**src/rtl/mac_thread_if.sv**
```systemverilog
// Operand-beat, control and result bundle for one mac_thread.
// master drives commands and operands; slave is the thread itself.
interface mac_thread_if #(
   parameter int DATA_WIDTH = 8,
   parameter int ACC_WIDTH  = 20,
   parameter int K_MAX      = 16
);
   localparam int KW = $clog2(K_MAX + 1);

   logic                  start;
   logic [KW-1:0]         k_len;
   logic                  in_valid;
   logic                  in_ready;
   logic [DATA_WIDTH-1:0] a;
   logic [DATA_WIDTH-1:0] b;
   logic [ACC_WIDTH-1:0]  res;
   logic                  res_valid;
   logic                  res_ready;
   logic                  busy;
   logic                  sat;

   modport master (
      output start, k_len, in_valid, a, b, res_ready,
      input  in_ready, res, res_valid, busy, sat
   );

   modport slave (
      input  start, k_len, in_valid, a, b, res_ready,
      output in_ready, res, res_valid, busy, sat
   );
endinterface

```
**src/rtl/mac_thread.sv**
```systemverilog
// Multiply-accumulate thread: one dot-product element, handshaked beats in, held result out.
// Define MAC_THREAD_SAT_EN for saturating accumulation with a sticky sat flag (default wraps).
module mac_thread #(
   parameter int DATA_WIDTH = 8,
   parameter int ACC_WIDTH  = 20,
   parameter int K_MAX      = 16,
   parameter bit SIGNED     = 1'b0
) (
   input logic         clk,
   input logic         rst,
   mac_thread_if.slave bus
);
   localparam int KW = $clog2(K_MAX + 1);
   localparam int PW = 2 * DATA_WIDTH;

   typedef enum logic [1:0] {IDLE, ACCUM, DONE} state_t;

   state_t               state;
   state_t               state_nxt;
   logic [KW-1:0]        klen_q;
   logic [KW-1:0]        cnt;
   logic [KW-1:0]        k_clamped;
   logic [ACC_WIDTH-1:0] acc;
   logic [ACC_WIDTH-1:0] res_q;
   logic [ACC_WIDTH-1:0] p_ext;
   logic [ACC_WIDTH-1:0] add_res;
   logic [PW-1:0]        a_ext;
   logic [PW-1:0]        b_ext;
   logic [PW-1:0]        prod;
   logic                 beat;
   logic                 last_beat;
   logic                 add_ovf;

   assign k_clamped = (bus.k_len > KW'(K_MAX)) ? KW'(K_MAX) : bus.k_len;
   assign beat      = bus.in_valid && (state == ACCUM);
   assign last_beat = (cnt == klen_q - KW'(1));

   // Operands are extended to the full product width first so the low PW bits
   // of the multiply are the exact product in either signedness.
   always_comb begin
      if (SIGNED) begin
         a_ext = PW'($signed(bus.a));
         b_ext = PW'($signed(bus.b));
      end else begin
         a_ext = PW'(bus.a);
         b_ext = PW'(bus.b);
      end
      prod = a_ext * b_ext;
      if (SIGNED) begin
         p_ext = ACC_WIDTH'($signed(prod));
      end else begin
         p_ext = ACC_WIDTH'(prod);
      end
   end

`ifdef MAC_THREAD_SAT_EN
   logic [ACC_WIDTH:0]   sum_w;
   logic [ACC_WIDTH-1:0] sum;
   logic                 sat_q;

   always_comb begin
      sum_w   = {1'b0, acc} + {1'b0, p_ext};
      sum     = sum_w[ACC_WIDTH-1:0];
      add_ovf = 1'b0;
      add_res = sum;
      if (SIGNED) begin
         add_ovf = (acc[ACC_WIDTH-1] == p_ext[ACC_WIDTH-1]) &&
                   (sum[ACC_WIDTH-1] != acc[ACC_WIDTH-1]);
         if (add_ovf) begin
            add_res = p_ext[ACC_WIDTH-1] ? {1'b1, {(ACC_WIDTH-1){1'b0}}}
                                         : {1'b0, {(ACC_WIDTH-1){1'b1}}};
         end
      end else begin
         add_ovf = sum_w[ACC_WIDTH];
         if (add_ovf) begin
            add_res = {ACC_WIDTH{1'b1}};
         end
      end
   end

   always_ff @(posedge clk or negedge rst) begin
      if (!rst) begin
         sat_q <= 1'b0;
      end else if (state == IDLE && bus.start) begin
         sat_q <= 1'b0;
      end else if (beat && add_ovf) begin
         sat_q <= 1'b1;
      end
   end

   assign bus.sat = sat_q;
`else
   assign add_res = acc + p_ext;
   assign add_ovf = 1'b0;
   assign bus.sat = 1'b0;
`endif

   always_ff @(posedge clk or negedge rst) begin
      if (!rst) begin
         state <= IDLE;
      end else begin
         state <= state_nxt;
      end
   end

   always_comb begin
      state_nxt = state;
      case (state)
         IDLE: begin
            if (bus.start) begin
               state_nxt = (k_clamped == '0) ? DONE : ACCUM;
            end
         end
         ACCUM: begin
            if (beat && last_beat) begin
               state_nxt = DONE;
            end
         end
         DONE: begin
            if (bus.res_ready) begin
               state_nxt = IDLE;
            end
         end
         default: state_nxt = IDLE;
      endcase
   end

   always_ff @(posedge clk or negedge rst) begin
      if (!rst) begin
         klen_q <= '0;
         cnt    <= '0;
         acc    <= '0;
         res_q  <= '0;
      end else begin
         if (state == IDLE && bus.start) begin
            klen_q <= k_clamped;
            cnt    <= '0;
            acc    <= '0;
            if (k_clamped == '0) begin
               res_q <= '0;
            end
         end else if (beat) begin
            acc <= add_res;
            cnt <= cnt + KW'(1);
            if (last_beat) begin
               res_q <= add_res;
            end
         end
      end
   end

   assign bus.in_ready  = (state == ACCUM);
   assign bus.busy      = (state != IDLE);
   assign bus.res_valid = (state == DONE);
   assign bus.res       = res_q;
endmodule

```
**src/flat_wrapper.sv**
```systemverilog
// flat-port wrapper written by rule: the top's interface ports become plain ports
module mac_thread_flat 
#(
   parameter int DATA_WIDTH = 8,
   parameter int ACC_WIDTH  = 20,
   parameter int K_MAX      = 16,
   parameter bit SIGNED     = 1'b0
)
  (clk, rst, bus_start, bus_k_len, bus_in_valid, bus_a, bus_b, bus_res_ready, bus_in_ready, bus_res, bus_res_valid, bus_busy, bus_sat);
  mac_thread_if #(.DATA_WIDTH(DATA_WIDTH), .ACC_WIDTH(ACC_WIDTH), .K_MAX(K_MAX)) bus_i ();
  input logic clk;
  input logic rst;
  input wire logic [$bits(bus_i.start)-1:0] bus_start;
  input wire logic [$bits(bus_i.k_len)-1:0] bus_k_len;
  input wire logic [$bits(bus_i.in_valid)-1:0] bus_in_valid;
  input wire logic [$bits(bus_i.a)-1:0] bus_a;
  input wire logic [$bits(bus_i.b)-1:0] bus_b;
  input wire logic [$bits(bus_i.res_ready)-1:0] bus_res_ready;
  output wire logic [$bits(bus_i.in_ready)-1:0] bus_in_ready;
  output wire logic [$bits(bus_i.res)-1:0] bus_res;
  output wire logic [$bits(bus_i.res_valid)-1:0] bus_res_valid;
  output wire logic [$bits(bus_i.busy)-1:0] bus_busy;
  output wire logic [$bits(bus_i.sat)-1:0] bus_sat;
  assign bus_i.start = bus_start;
  assign bus_i.k_len = bus_k_len;
  assign bus_i.in_valid = bus_in_valid;
  assign bus_i.a = bus_a;
  assign bus_i.b = bus_b;
  assign bus_i.res_ready = bus_res_ready;
  assign bus_in_ready = bus_i.in_ready;
  assign bus_res = bus_i.res;
  assign bus_res_valid = bus_i.res_valid;
  assign bus_busy = bus_i.busy;
  assign bus_sat = bus_i.sat;
  mac_thread #(.DATA_WIDTH(DATA_WIDTH), .ACC_WIDTH(ACC_WIDTH), .K_MAX(K_MAX), .SIGNED(SIGNED)) u_core (.clk(clk), .rst(rst), .bus(bus_i));
endmodule
```
**config.mk**
```make
export PLATFORM = ihp-sg13g2
export DESIGN_NAME = mac_thread_flat
export DESIGN_NICKNAME = d
export VERILOG_FILES = /design/src/rtl/mac_thread_if.sv /design/src/rtl/mac_thread.sv /design/src/flat_wrapper.sv
export SDC_FILE = /design/constraint.sdc
export NUM_CORES = 1
export LEC_CHECK = 0
export BUFFER_PORTS_ARGS = -buffer_cell sg13g2_buf_2
export CORE_MARGIN = 22
export CORE_UTILIZATION = 68
export DETAILED_ROUTE_END_ITERATION = 10
export PLACE_DENSITY = 0.89
export SLEW_MARGIN = 20
export SYNTH_ARGS = -nofsm -noshare
export SYNTH_HDL_FRONTEND = slang
export SYNTH_SLANG_ARGS = --single-unit
```
**constraint.sdc**
```tcl
create_clock -name clk -period 4.5 [get_ports clk]
set_clock_uncertainty 0.1 [all_clocks]
set_input_delay 0.45 -clock clk [delete_from_list [all_inputs] [get_ports clk]]
set_output_delay 0.45 -clock clk [all_outputs]
set_load 0.005 [all_outputs]
```
; Word-level counts from Yosys, hierarchy flattened
; Index checks and enable logic that the tools add are counted.
[classes]
addsub = 3
n_mul = 1
magnitude_cmp = 1
eq_ne = 7
mux = 14
n_reduce_logical = 10
[op_table]
columns = op, count
row1 = $mux 20, 6
row2 = $add 20x16->20, 1
row3 = $mul 8x8->16, 1
row4 = $mux 5, 3
row5 = $mux 2, 4
row6 = $pmux 2 s3, 1
row7 = $reduce_and 3->1, 2
row8 = $reduce_bool 2->1, 3
row9 = $add 5x1->5 const B, 1
row10 = $eq 5x5->1, 1
row11 = $gt 5x5->1 const B, 1
row12 = $logic_not 5->1, 1
row13 = $sub 5x1->5 const B, 1
row14 = $ne 2x1->1 const B, 2
row15 = $ne 2x2->1 const B, 2
row16 = $logic_and 1x1->1, 3
row17 = $eq 2x1->1 const B, 1
row18 = $eq 2x2->1 const B, 1
row19 = $logic_not 2->1, 1
[totals]
register_bits = 52
inputBits = 26
out_inout_bits = 24
wordCells = 41

; Logic depth before layout (Yosys ltp)
; Gate-level depths: netlist of the first run.
[depth]
ltp_word = 6
mapped_depth = 21
ltp_nobuf = 16

; Worst setup path before layout of the first run
; Ideal clock, no wire load.
[synth_timing]
path_type = input port to flip-flop
startpoint = input bus_b[3]
endpoint = register u_core.acc[18]
setup_ps = 122
arrival_ps = 2802
t_required_ps = 4278
setup_slack_ps = 1476
path_stages = 19
n_path_buf = 3
path_cell_list = buf_16 nand2_2 xnor2_1 xnor2_1 xnor2_1 xnor2_1 xor2_1 and2_1 nand3_1 a21oi_2 a221oi_1 a21o_1 buf_8 a21o_1 and4_1 or4_1 buf_1 a21oi_1 mux2_1
[synth_via]
elab_chain_len = 4
[synth_rtl]
columns = item, line
row1 = start: declaration, flat_wrapper.sv:17  ; input wire logic [$bits(bus_i.b)-1:0] bus_b;
row2 = $mul 8x8->16, mac_thread.sv:48  ; prod = a_ext * b_ext;
row3 = $add 20x16->20, mac_thread.sv:93  ; assign add_res = acc + p_ext;
row4 = $mux 20, mac_thread.sv:142  ; end else if (beat) begin
row5 = $mux 20, mac_thread.sv:135  ; if (state == IDLE && bus.start) begin
row6 = end signal: assignment, mac_thread.sv:143  ; acc <= add_res;
row7 = end: declaration, mac_thread.sv:23  ; logic [ACC_WIDTH-1:0] acc;
; No other way between the ends. The select of a mux whose other input is x is not followed.
; A chain may end at the register's enable or synchronous reset.

; Worst setup path in the final report of the first run
[layout_timing]
startpoint = input bus_a[2]
endpoint = register u_core.acc[16]
[layout_via]
elab_chain_len = 4
[layout_rtl]
columns = item, line
row1 = start: declaration, flat_wrapper.sv:16  ; input wire logic [$bits(bus_i.a)-1:0] bus_a;
row2 = $mul 8x8->16, mac_thread.sv:48
row3 = $add 20x16->20, mac_thread.sv:93
row4 = $mux 20, mac_thread.sv:142
row5 = $mux 20, mac_thread.sv:135
; No other way between the ends. The select of a mux whose other input is x is not followed.

==> reports/summary.txt, run 1 <==
Slew headroom = 84.9%
CTS buffer count = 9
Hold Path Sink = u_core.state[0]
slowest stage delay, CP = 350 ps
cell breakdown of the critical path = buf_2 -> buf_1 -> buf_1 -> nand2_1 -> and2_1 -> o21ai_1 -> xnor2_1 -> xnor2_1 -> mux2_1 -> nor4_2 -> xor2_1 -> a21oi_1 -> o21ai_1 -> a21o_1 -> a21o_2 -> nand3_1 -> a221oi_1 -> or4_1 -> and4_1
Synth Register Bits = 52
Synth Instances = 900
DR vias/cell = 6.85
tap cells = 0
Leakage Power = 0.347 uW
first-pass GRT wire length = 36.2 mm
initial antenna violation count = 0
Register Area = 2550 um^2
CP Class = input port to flop
pwr/cell area = 268 nW/um^2
syn_nets = 926
Multi-input gate area = 7570 um^2
biggest area consumer among synthesized cells = dfrbpq_1
proportion of synthesized area in mux cells = 1.94%
CTS resizes = 0
final net count = 971
Hold Path Origin = u_core.state[1]
Synth-to-Final Area Change = 0.728%
# setup viols final = 0
clock tree buffer depth = 2
max-fanout violation count = 0
worst hold path class = flop to flop
Die Span Y = 172 um
Metal2 Resource Use GR = 29.0%
syn_area_per_cell = 12.5 um^2
top-area cell type share of the netlist area = 22.7%
Max Fanout on Critical Path = 7
share of cells above drive strength 1 = 7.60%
Total Routing Usage GR = 10.1%
Total Wirelength = 21.8 mm
register area share after synthesis = 22.7%
maximum vdd drop = 4290 uV
Wirelength per Cell = 23.0 um
DR pass1 iterations = 5
largest family of logic cells by synthesized area = simple AND/OR/NAND/NOR gates
Hold Path Depth = 1
Fin Setup TNS = 0 ps
Synth area leaders = dfrbpq_1 (23%), xnor2_1 (12%), nand2_1 (8.5%), o21ai_1 (7.7%), a21oi_1 (5.0%)
Antenna Cells = 0
Reg-to-Reg Start = u_core.acc[1]
root buffer cell = buf_4
die area = 29700 um^2
max-slew violations = 0
DIE WIDTH = 172 um
# IOs = 50
Critical Path AT = 3610 ps
Syn. warnings = 1
vias = 6485
HPWL reported at the end of detailed placement = 18.1 mm
Post-Place Cells = 934
data required time at the worst endpoint = 4510 ps
Post-synth top flop = dfrbpq_1
reg2reg setup slack = 1160 ps
GR peak layer = Metal2
clock latency on the worst-skew pair = 230 ps
Reg2Reg Capture Point = u_core.acc[16]
synthesized area = 11200 um^2
cts hold-fix bufs = 0
Worst Reg-to-Reg Cells = 16
RSZ-0062 raised after global routing = false
Clk pin slew, worst setup/hold paths = 50 ps
xor and xnor area share after synthesis = 16.7%
overflow left after global routing = 0
Final Core Density = 70.6%
Sink Count = 52
Worst Setup End Kind = flop
Final Hold Violating Endpoints = 0
starting density of the core = 70.1%
fmax = 277 MHz
post-route insts no fill = 947
number of fill cells in the layout = 807
core area = 16000 um^2
compound-cell area share of the yosys netlist = 18.7%
Worst Setup Start Kind = input port
smallest hold slack = 189 ps
Detail Route Antenna Nets = 0
port bufs = 48
MaxCap Viol Count = 0
H-tree levels = 3
Total Power = 3030 uW
Metal4 GRT Util = 0.376%
area share of and/or/nand/nor cells after synthesis = 30.2%
vias in the first global route = 5949
Tcrit/Tclk final = 80.2%
Core Rows = 33
Synth cell types = 38
status = complete, no violations
post-layout minimum cycle time = 3610 ps
Remaining DRCs = 0
DR iter-0 viols = 463
GP Congestion = 0.528
Metal3 usage = 13.2%
# Post-CTS Setup Buffers = 0
slowest CP cell = a221oi_1
largest net degree at the start of global routing = 9
TritonCTS clock tree = built
Worst-Margin Slew = 378 ps
## flip-flops by register name, summed over array words and instances (netlist names)
register,flops
u_core.acc,20
u_core.bus.res,20
u_core.cnt,5
u_core.klen_q,5
u_core.state,2
## power by group
part,switching (uW),internal (uW)
sequential,126,892
combinational,1080,753
clock,99.8,76.6
total,1310,1720
## cells in the final DEF (no fill, tap or decap), types with 12 or more instances in the layout
cell type,Yosys,layout
nand2_1,132,132
o21ai_1,95,95
xnor2_1,93,93
nor2_1,73,73
a21oi_1,62,62
buf_1,36,55
dfrbpq_1,52,52
buf_2,10,48
xor2_1,36,36
inv_1,30,34
nand3_1,33,33
nand2b_1,28,28
and2_1,25,25
nor3_1,20,20
nor2b_1,19,19
a21o_1,19,19
nand4_1,17,17
a22oi_1,16,16
a221oi_1,15,15
or2_1,14,14
mux2_1,12,12
## cells in the mapped netlist (all sizes together), types with 7 or more instances
master    n
nand2   137
o21ai    95
xnor2    93
nor2     75
buf      69
a21oi    64
dfrbpq   52
xor2     36
nand3    33
inv      32
nand2b   28
and2     25
a21o     20
nor3     20
nor2b    19
nand4    17
a22oi    16
a221oi   15
or2      14
mux2     12
nor4      7
or4       7
## how the worst max path moves through the flow
stage	start	to
6_report	bus_a[2]	u_core.acc[16]
5_1_grt	bus_a[4]	u_core.acc[16]
4_1_cts	bus_a[2]	u_core.acc[16]
3_5_place_dp	bus_a[2]	u_core.acc[16]
3_3_place_gp	bus_b[0]	u_core.acc[16]
2_1_floorplan	bus_b[3]	u_core.acc[18]
## logic make-up (layout without fill, tap and decap cells)
family	after synthesis	in the layout
and+or+nand+nor	395	395
AOI/OAI and AO/OA	210	210
other	1	1
buffers and inverters	101	148
DFF	52	52
muxes	12	12
xor gates and xnor gates	129	129
## per-layer routing
metal / part of all wire (%) / wire length [um] / vias up
Metal5: 0.12 / 26 / -
Metal3: 38 / 8190 / 360
Metal2: 54 / 11800 / 2955
Metal1: - / - / 3165
Metal4: 8.4 / 1830 / 5
## critical path, delay by kind of cell
| kind | cells | cell delay [ps] |
|---|---|---|
| AO/OA/AOI/OAI | 6 | 1040 |
| AND/OR/NAND/NOR | 6 | 840 |
| XOR/XNOR | 3 | 660 |
| buffers and inverters | 3 | 410 |
| multiplexers | 1 | 220 |
## layout make-up
cell class | count | area share, %
multi-input cells | 746 | 67.1
flip-flops and latches | 52 | 22.6
repair buffers | 103 | 7.39
inverters | 32 | 1.57
clock buffers | 9 | 1.16
clock inverters | 4 | 0.193
tie cells | 1 | 0.0643
## per-stage QoR
stage	instance area, um^2	setup slack, ps
6_report	11300	893
5_1_grt	11300	648
4_1_cts	11300	980
3_5_place_dp	11100	758
3_3_place_gp	11100	942
2_1_floorplan	11200	1480
No activity file was read; power rests on OpenSTA's default activity.
==> run 2, diff against run 1 <==
- CORE_UTILIZATION: 68 -> 57
- PLACE_DENSITY: 0.89 -> 0.79
- clock period: 4.5 -> 3.2 ns (I/O delays scaled with it)
==> run 2 against run 1 <==
Net effect: register-to-register slack worse by 960 ps; clock-buffer cell count stayed put; final area is 5.8% higher; critical path depth stayed put; setup slack worse by 770 ps; die area is 14% higher; utilization is 8.0 points lower; non-clock buffer count is 64 higher; routed wire length is 3.3% lower; largest power group unchanged.
==> reports/summary.txt, run 2 (synthesis gave the netlist of run 1 again) <==
Total Routing Usage GR = 8.43%
commonest non-fill, non-tap cells in the layout = nand2_1 (132), buf_1 (106), o21ai_1 (95)
# IOs = 50
Wirelength per Cell = 20.8 um
Metal4 GRT Util = 0%
number of fill cells in the layout = 1079
CP Class = input port to flop
DR pass1 iterations = 4
Final Hold Violating Endpoints = 0
Antenna Cells = 0
maximum vdd drop = 11500 uV
Leakage Power = 0.495 uW
Metal3 usage = 12.4%
Metal2 Resource Use GR = 22.5%
overflow left after global routing = 0
Sw Ratio = 41.6%
smallest hold slack = 181 ps
Sink Count = 52
Logic pwr share = 60.1%
TritonCTS clock tree = built
MaxCap Viol Count = 0
Clk pin slew, worst setup/hold paths = 30 ps
vias in the first global route = 5947
post-route insts no fill = 1011
Slew headroom = 85.9%
Psw = 1870 uW
data required time at the worst endpoint = 3160 ps
Total Power = 4500 uW
reg2reg setup slack = 200 ps
Clock power frac = 8.2%
GR peak layer = Metal2
core area = 19100 um^2
HPWL reported at the end of detailed placement = 17.4 mm
GP Congestion = 0.486
DR vias/cell = 6.16
die area = 33900 um^2
worst hold path class = flop to flop
Worst Setup Start Kind = input port
largest net degree at the start of global routing = 9
Synth-to-Final Area Change = 6.54%
Max Fanout on Critical Path = 8
post-layout minimum cycle time = 3070 ps
Worst-Margin Slew = 353 ps
status = complete, no violations
initial antenna violation count = 0
vias = 6225
first-pass GRT wire length = 34.8 mm
share of cells above drive strength 1 = 8.80%
DIE WIDTH = 184 um
CTS buffer count = 9
Final Core Density = 62.6%
root buffer cell = buf_8
Critical Path AT = 3030 ps
most common cell after layout, fill and taps aside = nand2_1
Die Span Y = 184 um
RSZ-0062 raised after global routing = true
final net count = 1035
tap cells = 0
max-fanout violation count = 0
Detail Route Antenna Nets = 0
Register Area = 2550 um^2
Int Power = 2630 uW
Post-Place Cells = 990
# setup viols final = 0
Worst Setup End Kind = flop
cts hold-fix bufs = 0
port bufs = 48
starting density of the core = 58.8%
H-tree levels = 3
Tcrit/Tclk final = 96.1%
pwr/cell area = 377 nW/um^2
Multi-input gate area = 7600 um^2
Remaining DRCs = 0
DR iter-0 viols = 303
Total Wirelength = 21.1 mm
Core Rows = 36
max-slew violations = 0
fmax = 325 MHz
clock tree buffer depth = 2
clock latency on the worst-skew pair = 170 ps
sequential share of power = 31.7%
run 2: changes by cell type in the layout (fill, tap and decap cells not counted):
cell | before | now
a21oi_1 | 62 | 61
a21oi_2 | 2 | 3
buf_1 | 55 | 106
buf_2 | 48 | 57
buf_4 | 9 | 0
buf_8 | 0 | 13
nor2_1 | 73 | 72
nor2_2 | 2 | 3
nor3_1 | 20 | 18
nor3_2 | 0 | 2
run 2: per-layer routing:
layer | up-vias | wire (um)
Metal5 | - | 0
Metal4 | 0 | 786
Metal3 | 152 | 8490
Metal2 | 2781 | 11800
Metal1 | 3292 | -
run 2: power groups by stage:
stage,sequential (uW),combinational (uW),clock (uW)
after global placement,1430,2560,0
after CTS,1430,2630,372
after floorplan,1360,2110,0
after global routing,1460,3000,397
after detailed placement,1430,2610,0
final,1430,2700,368
run 2: layout make-up:
| type | count | share of cell area (%) |
|---|---|---|
| clock inverters | 4 | 0.182 |
| clock buffers | 9 | 1.78 |
| inverters | 32 | 1.49 |
| multi-input cells | 746 | 63.6 |
| flip-flops and latches | 52 | 21.3 |
| tie cells | 1 | 0.0608 |
| repair buffers | 167 | 11.6 |
run 2: critical path: stages:
cell and delay, ps:
buf_2 110, nand2_2 100, xnor2_1 120, xnor2_1 230, mux2_1 220, a221oi_1 120, xnor2_1 130, buf_2 110
xor2_1 160, nand3_1 130, a21oi_2 110, a221oi_1 130, a21o_1 160, buf_1 120, a21oi_2 120, nor3_2 80
or4_1 250, a21oi_1 120, mux2_1 170
run 2: repair_timing:
action,4_1_cts,5_1_grt
setup endpoints to repair,0,9
setup buffers,0,8
gates resized for setup,0,5
run 2: metrics by stage:
step	setup TNS, ps	setup WS [ps]	area [um^2]
5_1_grt	-53.0	-35.8	11900
3_5_place_dp	-113	-43.0	11600
2_1_floorplan	0	306	11200
4_1_cts	0	137	11900
3_3_place_gp	0	4.11	11600
6_report	0	126	11900
run 2: final timing paths:
| check | start | to | depth (start not counted) |
|---|---|---|---|
| max in group asynchronous | rst | u_core.acc[3] | 4 |
| hold / removal | u_core.bus.res[9] | u_core.bus.res[9] | 2 |
| hold reg to reg | u_core.bus.res[9] | u_core.bus.res[9] | 2 |
| setup reg to reg | u_core.acc[1] | u_core.acc[18] | 18 |
| min in group asynchronous | rst | u_core.bus.res[14] | 1 |
| setup / recovery | bus_a[2] | u_core.acc[18] | 19 |
==> run 3, diff against run 2 <==
- CORE_MARGIN: 22 -> 20
- CORE_UTILIZATION: 57 -> 55
- PLACE_DENSITY: 0.79 -> 0.77
==> run 3 against run 2 <==
Net effect: first-iteration DRC count shrank 6.9%; largest cell class unchanged; cell count is 1.7% higher; combinational power up 3%; highest routed layer is now Metal5; utilization is 1.9 points lower; setup slack improved by 32 ps; final area rose by 1.4%; clock-buffer cell count stayed put; flip-flop and latch count stayed put.
==> reports/summary.txt, run 3 (synthesis gave the netlist of run 1 again) <==
status = complete, no violations
GP Congestion = 0.482
Psw = 1910 uW
CP Class = input port to flop
fmax = 329 MHz
slowest CP cell = or4_1
Synth-to-Final Area Change = 8.08%
worst hold path class = flop to flop
Clk pin slew, worst setup/hold paths = 30 ps
Metal3 usage = 13.1%
first-pass GRT wire length = 34.9 mm
Worst Setup End Kind = flop
HPWL reported at the end of detailed placement = 17.6 mm
# IOs = 50
MaxCap Viol Count = 0
share of cells above drive strength 1 = 10.0%
Final Hold Violating Endpoints = 0
largest net degree at the start of global routing = 9
overflow left after global routing = 0
data required time at the worst endpoint = 3160 ps
vias in the first global route = 5990
Core Rows = 37
Hold Path Origin = u_core.state[1]
starting density of the core = 56.2%
vias = 6177
initial antenna violation count = 0
Int Power = 2660 uW
Slew headroom = 86.4%
final net count = 1052
Worst-Margin Slew = 341 ps
Leakage Power = 0.539 uW
sequential share of power = 31.1%
DIE WIDTH = 183 um
cell breakdown of the critical path = buf_2 -> buf_2 -> nand2_1 -> xnor2_1 -> xnor2_1 -> buf_1 -> nand2_1 -> or3_1 -> nand3_1 -> xor2_1 -> nand3_1 -> a21oi_2 -> a221oi_1 -> buf_2 -> a21o_1 -> buf_2 -> a21o_1 -> and4_1 -> or4_1 -> a21oi_1 -> mux2_1
pwr/cell area = 377 nW/um^2
Total Power = 4570 uW
die area = 33400 um^2
max-slew violations = 0
clock latency on the worst-skew pair = 170 ps
commonest non-fill, non-tap cells in the layout = nand2_1 (131), buf_1 (107), o21ai_1 (95)
Fin Setup TNS = 0 ps
Antenna Cells = 0
number of fill cells in the layout = 1158
Total Wirelength = 21.4 mm
Metal4 GRT Util = 0.0674%
Final Cell Area = 12100 um^2
post-layout minimum cycle time = 3040 ps
slowest stage delay, CP = 250 ps
TritonCTS clock tree = built
max-fanout violation count = 0
DR pass1 iterations = 4
H-tree levels = 3
maximum vdd drop = 15300 uV
Tcrit/Tclk final = 95.1%
DR vias/cell = 6.01
core area = 19900 um^2
Clock power frac = 8.1%
Wirelength per Cell = 20.8 um
GR peak layer = Metal2
most common cell after layout, fill and taps aside = nand2_1
Die Span Y = 183 um
root buffer cell = buf_8
clock tree buffer depth = 2
Remaining DRCs = 0
most numerous cell on the critical path = buf_2
Worst Setup Start Kind = input port
tap cells = 0
DP Area = 11800 um^2
worst setup path start = bus_b[0]
Metal2 Resource Use GR = 22.1%
Detail Route Antenna Nets = 0
port bufs = 48
Total Routing Usage GR = 8.54%
Logic pwr share = 60.8%
Critical Path AT = 3000 ps
Reg-to-Reg Start = u_core.acc[1]
Sink Count = 52
DR iter-0 viols = 282
Sw Ratio = 41.8%
CTS buffer count = 9
Max Fanout on Critical Path = 7
# setup viols final = 0
-- run 3: final cells by class --
cell class	instances	area [um^2]	share of cell area, %
Inverter	32	178	1.47
Timing Repair Buffer	184	1570	12.9
Multi-Input combinational cell	746	7580	62.6
Clock buffer	9	212	1.75
Clock inverter	4	21.8	0.180
Sequential cell	52	2550	21.0
Tie cell	1	7.26	0.0599
-- run 3: worst paths after layout --
kind                            cells after the start  slack [ps]                 end
worst max register to register                     19         280      u_core.acc[18]
worst min register to register                      1         180     u_core.state[0]
min in group asynchronous                           1         270  u_core.bus.res[19]
max in group asynchronous                           4        1960       u_core.acc[3]
worst max-delay path                               21         160      u_core.acc[18]
worst min-delay path                                1         180     u_core.state[0]
-- run 3: critical path: cells and delay by family --
| family | cells | cell delay, ps |
|---|---|---|
| mux | 1 | 180 |
| compound gates | 5 | 540 |
| simple gates | 7 | 960 |
| buf+inv | 5 | 560 |
| xor+xnor | 3 | 430 |
-- run 3: power by group through the flow --
stage	Combinational, uW	Sequential [uW]	Clock, uW
final	2780	1420	371
after global routing	3100	1450	399
after CTS	2700	1420	376
after detailed placement	2670	1430	0
after global placement	2640	1420	0
after floorplan	2110	1360	0
-- run 3: what timing repair did --
action | in CTS | in global routing
setup endpoints to repair | 0 | 12
gates resized for setup | 0 | 5
setup buffers | 0 | 15
hold buffers | 0 | 0
-- run 3: per-stage QoR --
stage	hold slack (ps)	utilization (%)	cells	setup WS (ps)
final	181	60.8	1028	158
after global routing	203	60.8	1028	-35.1
after CTS	181	60.1	1013	98.7
after detailed placement	174	58.9	1000	-83.5
after global placement	169	58.9	1000	-14.5
after floorplan	154	-	900	306
-- run 3: routing by layer --
| metal | up-vias | routed length, um | share of wire, % |
|---|---|---|---|
| Metal1 | 3325 | - | - |
| Metal2 | 2731 | 11700 | 55 |
| Metal3 | 116 | 8780 | 41 |
| Metal4 | 5 | 791 | 3.7 |
| Metal5 | - | 66 | 0.31 |
